$ cat config.mk
export PLATFORM = asap7
export DESIGN_NAME = lcd_char_sequencer
export DESIGN_NICKNAME = d
export VERILOG_FILES = /design/src/rtl/lcd_char_sequencer.sv
export SDC_FILE = /design/constraint.sdc
export NUM_CORES = 1
export LEC_CHECK = 0
export ABC_AREA = 0
export BUFFER_PORTS_ARGS = -buffer_cell BUFx2_ASAP7_75t_R
export CAP_MARGIN = 20
export CORE_ASPECT_RATIO = 1.75
export CORE_MARGIN = 2
export CORE_UTILIZATION = 37
export CORNER = TC
export CTS_BUF_LIST = BUFx16f_ASAP7_75t_R
export CTS_CLUSTER_DIAMETER = 8
export DETAILED_ROUTE_END_ITERATION = 8
export GPL_ROUTABILITY_DRIVEN = 0
export PLACE_DENSITY = 0.55
export SLEW_MARGIN = 25
export SYNTH_ARGS = -nofsm -noshare
export SYNTH_HDL_FRONTEND = slang
export SYNTH_SLANG_ARGS = --single-unit
$ cat constraint.sdc
# times in ps, capacitances in fF
create_clock -name clk -period 770 [get_ports clk]
set_clock_uncertainty 10 [all_clocks]
set_input_delay 154 -clock clk [delete_from_list [all_inputs] [get_ports clk]]
set_output_delay 154 -clock clk [all_outputs]
set_load 2 [all_outputs]
$ cat src/rtl/lcd_char_sequencer.sv
// ============================================================================
// lcd_char_sequencer
//
// Writes characters to an HD44780-compatible character LCD over its 4-bit bus
// once power-on initialisation is complete. For every screen position it
// sends a Set-DDRAM-Address command {1, addr}, then the character supplied by
// the message memory. After each character it pulses the advance strobes for
// one cycle so the address controller steps both the screen address and the
// memory address.
//
// Every byte goes out as two nibbles (high first). Each nibble is
// setup / enable / hold, timed by a single 16-bit down-counter. A short gap
// follows the high nibble. A long wait follows the low nibble to cover the
// LCD's execution time.
//
// Ports
//   clk                 in   system clock (50 MHz)
//   reset               in   asynchronous, active-high reset
//   start               in   high while initialisation runs; block idles
//   addr[6:0]           in   current screen address (0-15 or 64-79)
//   char_data[7:0]      in   character at the current memory address
//   lcd_data[3:0]       out  LCD DB[7:4]
//   lcd_e               out  LCD enable
//   lcd_rs              out  0 = command, 1 = data
//   lcd_rw              out  tied 0 (write only)
//   change_addr         out  one-cycle strobe: advance screen address
//   change_memory_addr  out  one-cycle strobe: advance memory address
//   busy                out  high whenever the sequencer is not in IDLE
//
// All outputs are registers. Their next values are decoded from the next
// state, so they change on the same edge as the state. The LCD pins are
// therefore glitch-free. They also drop to 0 as soon as reset is asserted.
// ============================================================================
module lcd_char_sequencer #(
    parameter int T_SETUP      = 2,     // cycles data/RS valid before E rises
    parameter int T_ENABLE     = 12,    // cycles E is high
    parameter int T_HOLD       = 1,     // cycles data/RS held after E falls
    parameter int T_NIBBLE_GAP = 50,    // idle cycles between the two nibbles
    parameter int T_BYTE_WAIT  = 2000   // idle cycles after the low nibble
) (
    input  logic       clk,
    input  logic       reset,
    input  logic       start,
    input  logic [6:0] addr,
    input  logic [7:0] char_data,
    output logic [3:0] lcd_data,
    output logic       lcd_e,
    output logic       lcd_rs,
    output logic       lcd_rw,
    output logic       change_addr,
    output logic       change_memory_addr,
    output logic       busy
);

    // Counter load values. A phase of N cycles loads N-1 and ends on the
    // cycle the counter reads 0. Every timing parameter must therefore be
    // at least 1.
    localparam logic [15:0] LD_SETUP  = 16'(T_SETUP - 1);
    localparam logic [15:0] LD_ENABLE = 16'(T_ENABLE - 1);
    localparam logic [15:0] LD_HOLD   = 16'(T_HOLD - 1);
    localparam logic [15:0] LD_GAP    = 16'(T_NIBBLE_GAP - 1);
    localparam logic [15:0] LD_WAIT   = 16'(T_BYTE_WAIT - 1);

    typedef enum logic [3:0] {
        S_IDLE,
        S_CMD_HI,
        S_CMD_GAP,
        S_CMD_LO,
        S_CMD_WAIT,
        S_DAT_HI,
        S_DAT_GAP,
        S_DAT_LO,
        S_DAT_WAIT,
        S_ADVANCE
    } state_t;

    // Sub-phase used inside the four nibble states.
    typedef enum logic [1:0] {
        PH_SETUP,
        PH_ENABLE,
        PH_HOLD
    } phase_t;

    state_t      state_reg,  state_next;
    phase_t      phase_reg,  phase_next;
    logic [15:0] cnt_reg,    cnt_next;
    logic [7:0]  cmd_reg,    cmd_next;
    logic [7:0]  chr_reg,    chr_next;

    logic [3:0]  lcd_data_reg, lcd_data_next;
    logic        lcd_e_reg,    lcd_e_next;
    logic        lcd_rs_reg,   lcd_rs_next;
    logic        change_reg,   change_next;
    logic        busy_reg,     busy_next;

    logic        cnt_done;
    logic        nibble_next;

    // ------------------------------------------------------------------
    // State and output registers
    // ------------------------------------------------------------------
    always_ff @(posedge clk or posedge reset) begin
        if (reset) begin
            state_reg    <= S_IDLE;
            phase_reg    <= PH_SETUP;
            cnt_reg      <= 16'd0;
            cmd_reg      <= 8'd0;
            chr_reg      <= 8'd0;
            lcd_data_reg <= 4'd0;
            lcd_e_reg    <= 1'b0;
            lcd_rs_reg   <= 1'b0;
            change_reg   <= 1'b0;
            busy_reg     <= 1'b0;
        end else begin
            state_reg    <= state_next;
            phase_reg    <= phase_next;
            cnt_reg      <= cnt_next;
            cmd_reg      <= cmd_next;
            chr_reg      <= chr_next;
            lcd_data_reg <= lcd_data_next;
            lcd_e_reg    <= lcd_e_next;
            lcd_rs_reg   <= lcd_rs_next;
            change_reg   <= change_next;
            busy_reg     <= busy_next;
        end
    end

    // ------------------------------------------------------------------
    // Next-state, counter and output decode
    // ------------------------------------------------------------------
    always_comb begin
        cnt_done   = (cnt_reg == 16'd0);
        state_next = state_reg;
        phase_next = phase_reg;
        cnt_next   = cnt_done ? 16'd0 : (cnt_reg - 16'd1);
        cmd_next   = cmd_reg;
        chr_next   = chr_reg;

        case (state_reg)
            S_IDLE: begin
                if (!start) begin
                    // Set-DDRAM-Address command for the current position.
                    cmd_next   = {1'b1, addr};
                    state_next = S_CMD_HI;
                    phase_next = PH_SETUP;
                    cnt_next   = LD_SETUP;
                end
            end

            S_CMD_HI, S_CMD_LO, S_DAT_HI, S_DAT_LO: begin
                if (cnt_done) begin
                    case (phase_reg)
                        PH_SETUP: begin
                            phase_next = PH_ENABLE;
                            cnt_next   = LD_ENABLE;
                        end
                        PH_ENABLE: begin
                            phase_next = PH_HOLD;
                            cnt_next   = LD_HOLD;
                        end
                        default: begin
                            // End of hold. The high nibble is followed by
                            // the short gap. The low nibble is followed by
                            // the long execution wait.
                            phase_next = PH_SETUP;
                            case (state_reg)
                                S_CMD_HI: begin
                                    state_next = S_CMD_GAP;
                                    cnt_next   = LD_GAP;
                                end
                                S_CMD_LO: begin
                                    state_next = S_CMD_WAIT;
                                    cnt_next   = LD_WAIT;
                                end
                                S_DAT_HI: begin
                                    state_next = S_DAT_GAP;
                                    cnt_next   = LD_GAP;
                                end
                                default: begin
                                    state_next = S_DAT_WAIT;
                                    cnt_next   = LD_WAIT;
                                end
                            endcase
                        end
                    endcase
                end
            end

            S_CMD_GAP: begin
                if (cnt_done) begin
                    state_next = S_CMD_LO;
                    phase_next = PH_SETUP;
                    cnt_next   = LD_SETUP;
                end
            end

            S_CMD_WAIT: begin
                if (cnt_done) begin
                    // The memory has had the whole command byte to settle,
                    // so the character is sampled exactly once, here.
                    chr_next   = char_data;
                    state_next = S_DAT_HI;
                    phase_next = PH_SETUP;
                    cnt_next   = LD_SETUP;
                end
            end

            S_DAT_GAP: begin
                if (cnt_done) begin
                    state_next = S_DAT_LO;
                    phase_next = PH_SETUP;
                    cnt_next   = LD_SETUP;
                end
            end

            S_DAT_WAIT: begin
                if (cnt_done) begin
                    state_next = S_ADVANCE;
                    cnt_next   = 16'd0;
                end
            end

            S_ADVANCE: begin
                // Always return through IDLE. That is where start is
                // checked and the next command is latched from the
                // freshly stepped address.
                state_next = S_IDLE;
                cnt_next   = 16'd0;
            end

            default: begin
                state_next = S_IDLE;
                phase_next = PH_SETUP;
                cnt_next   = 16'd0;
            end
        endcase

        // Bus outputs follow the next state. Outside the nibble states the
        // data and RS lines keep their last value.
        lcd_data_next = lcd_data_reg;
        lcd_rs_next   = lcd_rs_reg;
        case (state_next)
            S_CMD_HI: begin
                lcd_data_next = cmd_next[7:4];
                lcd_rs_next   = 1'b0;
            end
            S_CMD_LO: begin
                lcd_data_next = cmd_next[3:0];
                lcd_rs_next   = 1'b0;
            end
            S_DAT_HI: begin
                lcd_data_next = chr_next[7:4];
                lcd_rs_next   = 1'b1;
            end
            S_DAT_LO: begin
                lcd_data_next = chr_next[3:0];
                lcd_rs_next   = 1'b1;
            end
            default: begin
            end
        endcase

        nibble_next = (state_next == S_CMD_HI) || (state_next == S_CMD_LO) ||
                      (state_next == S_DAT_HI) || (state_next == S_DAT_LO);
        lcd_e_next  = nibble_next && (phase_next == PH_ENABLE);
        change_next = (state_next == S_ADVANCE);
        busy_next   = (state_next != S_IDLE);
    end

    assign lcd_data           = lcd_data_reg;
    assign lcd_e              = lcd_e_reg;
    assign lcd_rs             = lcd_rs_reg;
    assign lcd_rw             = 1'b0;
    assign change_addr        = change_reg;
    assign change_memory_addr = change_reg;
    assign busy               = busy_reg;

endmodule

==> results.py, run 1 <==
metrics = {
    "outcome": {
        "status": "finished clean",
    },
    "cts": {
        "hold_buffers": 0,
        "cts_tree": "built",
        "root_buffer": "BUFx16f",
        "cts_sinks": 46,
        "postCtsSetupBuffers": 0,
        "ctsResizeCount": 0,
        "htreeDepth": 2,
        "clkLatencyLatePin_ps": 41,
        "clockBufferDepth": 2,
        "clk_pin_slew_ps": 12,
        "cts_buffers": 5,
    },
    "synthesis": {
        "synth_compound_area_share_pct": 17.7,
        "synth_seq_cells": 46,
        "ys_seq_area_share_pct": 47.0,
        "synthAdderAreaFrac_pct": 0,
        "postSynthCellCount": 243,
        "yosysUniqueCellTypes": 33,
        "yosys.area_share.simple_pct": 23.1,
        "synth_comb_area_leader": "simple AND/OR/NAND/NOR gates",
        "synth-xor-area-share_pct": 5.62,
        "synth_warnings": 1,
        "synth_area_um2": 37.1,
        "postSynthAreaPerCell_um2": 0.153,
    },
    "worst_setup_path": {
        "worstSetupEndpointType": "register",
        "critical_path.cell_chain": "AND5x2, NAND2x2, OR5x1, NAND2x1, OA21x2, AND3x1, OA31x2",
        "worstPathRequired_ps": 782,
        "worstSetupPathType": "reg2reg",
        "worstPathArrival_ps": 415,
        "cp_max_fo": 16,
        "slowest_stage": "OR5x1",
        "start_kind": "register",
        "max_stage_delay_ps": 96,
        "ff2ff_setup_slack_ps": 367,
    },
    "cells_and_area": {
        "regArea_um2": 17.4,
        "multi_input_area_um2": 17.2,
        "syn_to_final_growth_pct": 19.1,
        "diodes": 0,
        "largest_reg_flops": 16,
        "final_nets": 325,
        "stdcell_area_um2": 44.2,
        "fillers": 510,
        "final_cell_mix": "DFFASRHQNx1, TIEHIx1, BUFx2",
        "drive_above_1_share_pct": 31.5,
    },
    "drt": {
        "antenna_left": 0,
        "drc": 0,
        "wire_per_inst_um": 1.72,
        "via_count": 2327,
        "via_per_inst": 5.76,
        "routed_wl_um": 696,
        "first_pass_iters": 2,
        "drtIter0Drc": 55,
    },
    "global_routing": {
        "grt_util_all_layers_pct": 4.36,
        "grt_max_degree": 47,
        "grt_pass1_vias": 2264,
        "grt_pass1_wl_mm": 1.13,
        "gr-total-overflow": 0,
    },
    "floorplan": {
        "die_h_um": 17.2,
        "die_w_um": 11.6,
        "ioPinCount": 28,
        "num_rows": 48,
        "die-area_um2": 200,
        "initial_core_util_pct": 38.1,
        "core_region_area_um2": 97.3,
    },
    "sta": {
        "setup_viol": 0,
        "finalCritPeriodShare_pct": 52.3,
        "fmax_ghz": 2.48,
        "worst_pin_slew_ps": 200,
        "setup_ws_ps": 367,
        "setup_tns_ps": 0,
        "fin_crit_ps": 403,
        "slew_violations": 0,
        "rsz0062_at_grt": "false",
        "relSlewSlack_pct": 37.6,
        "hold_violations": 0,
        "hold_ws_ps": 45.5,
    },
    "place": {
        "dp_hpwl_um": 541,
        "placed_cell_area_um2": 42.3,
        "portBuffers": 26,
        "pre_cts_ws_ps": 345,
    },
    "job": {
        "cap_violations": 0,
    },
    "power": {
        "power_leakage_nw": 30.9,
        "p_total_mw": 0.282,
        "power_density_mw_per_mm2": 6390,
        "vdd_drop_max_mv": 1.54,
    },
    "min_path": {
        "hp-class": "reg2reg",
    },
}
-- metrics by stage --
| step | instances | util [%] |
|---|---|---|
| finish | 404 | 45.4 |
| global route | 404 | 45.4 |
| CTS | 404 | 45.4 |
| detailed placement | 396 | 43.5 |
| global placement | 396 | 43.5 |
| floorplan | 288 | - |
-- synthesized netlist by cell type, drive strengths merged --
library cell / count / area share (%)
AND2: 11 / 2.8
OR5: 2 / 0.63
XOR2: 2 / 0.86
OA31: 4 / 2.4
NAND2: 26 / 6.3
OA21: 19 / 5.2
INV: 20 / 2.4
OR2: 7 / 1.7
BUF: 14 / 3.9
AND5: 3 / 1.4
AND4: 8 / 2.2
AO21: 19 / 4.5
OR4: 3 / 0.83
AOI211: 5 / 2.4
AOI21: 5 / 1.6
AND3: 18 / 4.3
TIELO: 1 / 0.12
OA33: 1 / 0.39
OA211: 3 / 0.94
NOR2: 10 / 2.4
OR3: 3 / 0.71
DFFASRHQN: 46 / 47
OAI22: 1 / 0.39
TIEHI: 1 / 0.12
XNOR2: 11 / 4.8
-- routing by layer --
layer  up-vias  routed length, µm  global-route usage, %  share of wire (%)
M7           -                  0                      0                  0
M6           0                  0                      0                  0
M5           0                 23                   1.54                3.3
M4          28                 28                   1.05                4.0
M3          70                402                   10.4                 58
M2        1325                241                   7.93                 35
M1         904                  -                      -                  -
-- kinds of logic after synthesis --
logic type,count (synthesis)
AND/OR/NAND/NOR,91
AO/OA/AOI/OAI,57
flip-flops,46
buffers and inverters,34
XOR/XNOR,13
other,2
-- worst max-delay path: cells and delay by family (launching register included) --
family | cells | cell delay, ps
AND/OR/NAND/NOR | 5 | 229
flip-flops | 1 | 82
AO/OA/AOI/OAI | 2 | 55
-- worst paths after layout --
kind / start / end / cells past startpoint
worst max-delay path: cnt_reg[0] / lcd_data[0] / 7
worst min-delay path: cmd_reg[7] / cmd_reg[7] / 1
worst max register to register: cnt_reg[0] / lcd_data[0] / 7
worst min register to register: cmd_reg[7] / cmd_reg[7] / 1
max in group asynchronous: reset / cmd_reg[6] / 2
min in group asynchronous: reset / busy / 2
-- final cells by class --
cell class / instances / area share (%)
clock inverter: 3 / 0.561
sequential: 46 / 39.5
tap: 96 / 6.34
clock buffer: 5 / 3.63
multi-input combinational: 161 / 39.0
tie: 47 / 4.65
inverter: 20 / 2.01
timing repair buffer: 26 / 4.29
-- power by group --
part	internal (mW)	total, mW	switching, mW	leakage, nW
combinational	0.0557	0.0988	0.0431	20.6
sequential	0.0874	0.108	0.0207	7.47
clock	0.0467	0.0754	0.0287	2.84
total	0.190	0.282	0.0925	30.9
(Power assumes the default switching activity.)
==> run 2, diff against run 1 <==
Clock period 770 ps to 390 ps, I/O delays scaled along.
==> run 2 against run 1 <==
Net effect: total power is 98% higher; clock power rose by 90%; non-clock buffer count rose by 7; largest cell class unchanged; highest routed layer unchanged.
==> results.py, run 2 (same netlist as run 1, synthesis figures left out) <==
metrics = {
    "sta": {
        "fin_crit_ps": 364,
        "worst_pin_slew_ps": 203,
        "hold_violations": 0,
        "slew_violations": 0,
        "finalCritPeriodShare_pct": 93.3,
        "rsz0062_at_grt": "false",
        "setup_tns_ps": 0,
        "setup_viol": 0,
        "relSlewSlack_pct": 36.7,
        "fmax_ghz": 2.75,
        "setup_ws_ps": 26.0,
        "hold_ws_ps": 48.6,
    },
    "place": {
        "pre_cts_ws_ps": 33.1,
        "portBuffers": 26,
        "dp_hpwl_um": 567,
    },
    "floorplan": {
        "ioPinCount": 28,
        "core_region_area_um2": 97.3,
        "die-area_um2": 200,
        "die_w_um": 11.6,
        "initial_core_util_pct": 38.1,
        "die_h_um": 17.2,
        "num_rows": 48,
    },
    "worst_setup_path": {
        "worstSetupPathType": "reg2reg",
        "critical_path.cell_chain": "AND5x2, NAND2x2, OA33x2, NAND2x1, NOR2x1, AOI211x1, OA31x2",
        "worstSetupEndpointType": "register",
        "start_kind": "register",
        "max_stage_delay_ps": 72,
        "slowest_stage": "DFFASRHQNx1",
        "worstPathRequired_ps": 402,
        "worstPathArrival_ps": 376,
        "cp_max_fo": 14,
    },
    "min_path": {
        "hp-class": "reg2reg",
    },
    "outcome": {
        "status": "finished clean",
    },
    "cells_and_area": {
        "utilization_pct": 46.0,
        "syn_to_final_growth_pct": 20.5,
        "largest_reg_flops": 16,
        "diodes": 0,
        "final_nets": 332,
        "drive_above_1_share_pct": 32.7,
        "final_cell_mix": "DFFASRHQNx1, TIEHIx1, BUFx2",
    },
    "cts": {
        "cts_buffers": 5,
        "postCtsSetupBuffers": 0,
        "ctsResizeCount": 0,
        "cts_sinks": 46,
        "root_buffer": "BUFx16f",
        "clkLatencyLatePin_ps": 41,
        "clk_pin_slew_ps": 11,
        "htreeDepth": 2,
        "clockBufferDepth": 2,
        "cts_tree": "built",
        "hold_buffers": 0,
    },
    "power": {
        "power_leakage_nw": 32.0,
        "vdd_drop_max_mv": 3.60,
        "p_total_mw": 0.558,
        "power_density_mw_per_mm2": 12500,
    },
    "global_routing": {
        "grt_pass1_wl_mm": 1.17,
        "grt_pass1_vias": 2289,
        "grt_max_degree": 47,
        "grt_util_all_layers_pct": 4.55,
        "gr-total-overflow": 0,
    },
    "drt": {
        "drtIter0Drc": 40,
        "first_pass_iters": 4,
        "routed_wl_um": 727,
        "drc": 0,
        "via_per_inst": 5.81,
        "wire_per_inst_um": 1.77,
        "via_count": 2388,
        "antenna_left": 0,
    },
    "job": {
        "cap_violations": 0,
    },
}
## run 2: cell count changes in the layout (fill, tap and decap cells not counted)
| cell | delta |
|---|---|
| INVx3 | -1 |
| INVx2 | +1 |
| INVx1 | +1 |
| BUFx3 | +7 |
| INVx6 | -1 |
## run 2: cell type report
type,count,area [µm²]
clock inverter,3,0.160
inverter,20,0.889
sequential,46,17.4
multi-input combinational,161,17.2
timing repair buffer,33,2.51
tap,96,2.80
tie,47,2.06
fill,512,52.6
clock buffer,5,1.60
## run 2: power breakdown
group / internal (mW) / switching (mW)
Clock: 0.0902 / 0.0531
Combinational: 0.114 / 0.0906
Sequential: 0.173 / 0.0377
## run 2: path summary, 6_finish.rpt
path | start | to | slack [ps] | cells after the start
setup reg to reg | cnt_reg[1] | lcd_data[0] | 26 | 7
setup / recovery | cnt_reg[1] | lcd_data[0] | 26 | 7
hold reg to reg | cmd_reg[7] | cmd_reg[7] | 49 | 1
max in group asynchronous | reset | state_reg[2] | 255 | 2
min in group asynchronous | reset | busy | 72 | 2
hold / removal | cmd_reg[7] | cmd_reg[7] | 49 | 1
## run 2: critical path, delay by kind of cell, from the launching register on
kind	cells	cell delay, ps
compound gates	3	97
flops	1	72
simple gates	4	163
## run 2: metal layers
metal | track usage (%) | wire (µm) | vias up
M7 | 0 | 0 | -
M6 | 0 | 0 | 0
M5 | 1.76 | 27 | 0
M4 | 1.19 | 27 | 24
M3 | 11.1 | 433 | 69
M2 | 7.69 | 239 | 1377
M1 | - | - | 918
## run 2: stage by stage
stage	std cells	area, µm²
floorplan	288	39.1
global placement	403	42.9
detailed placement	403	42.9
CTS	411	44.7
global route	411	44.7
finish	411	44.7
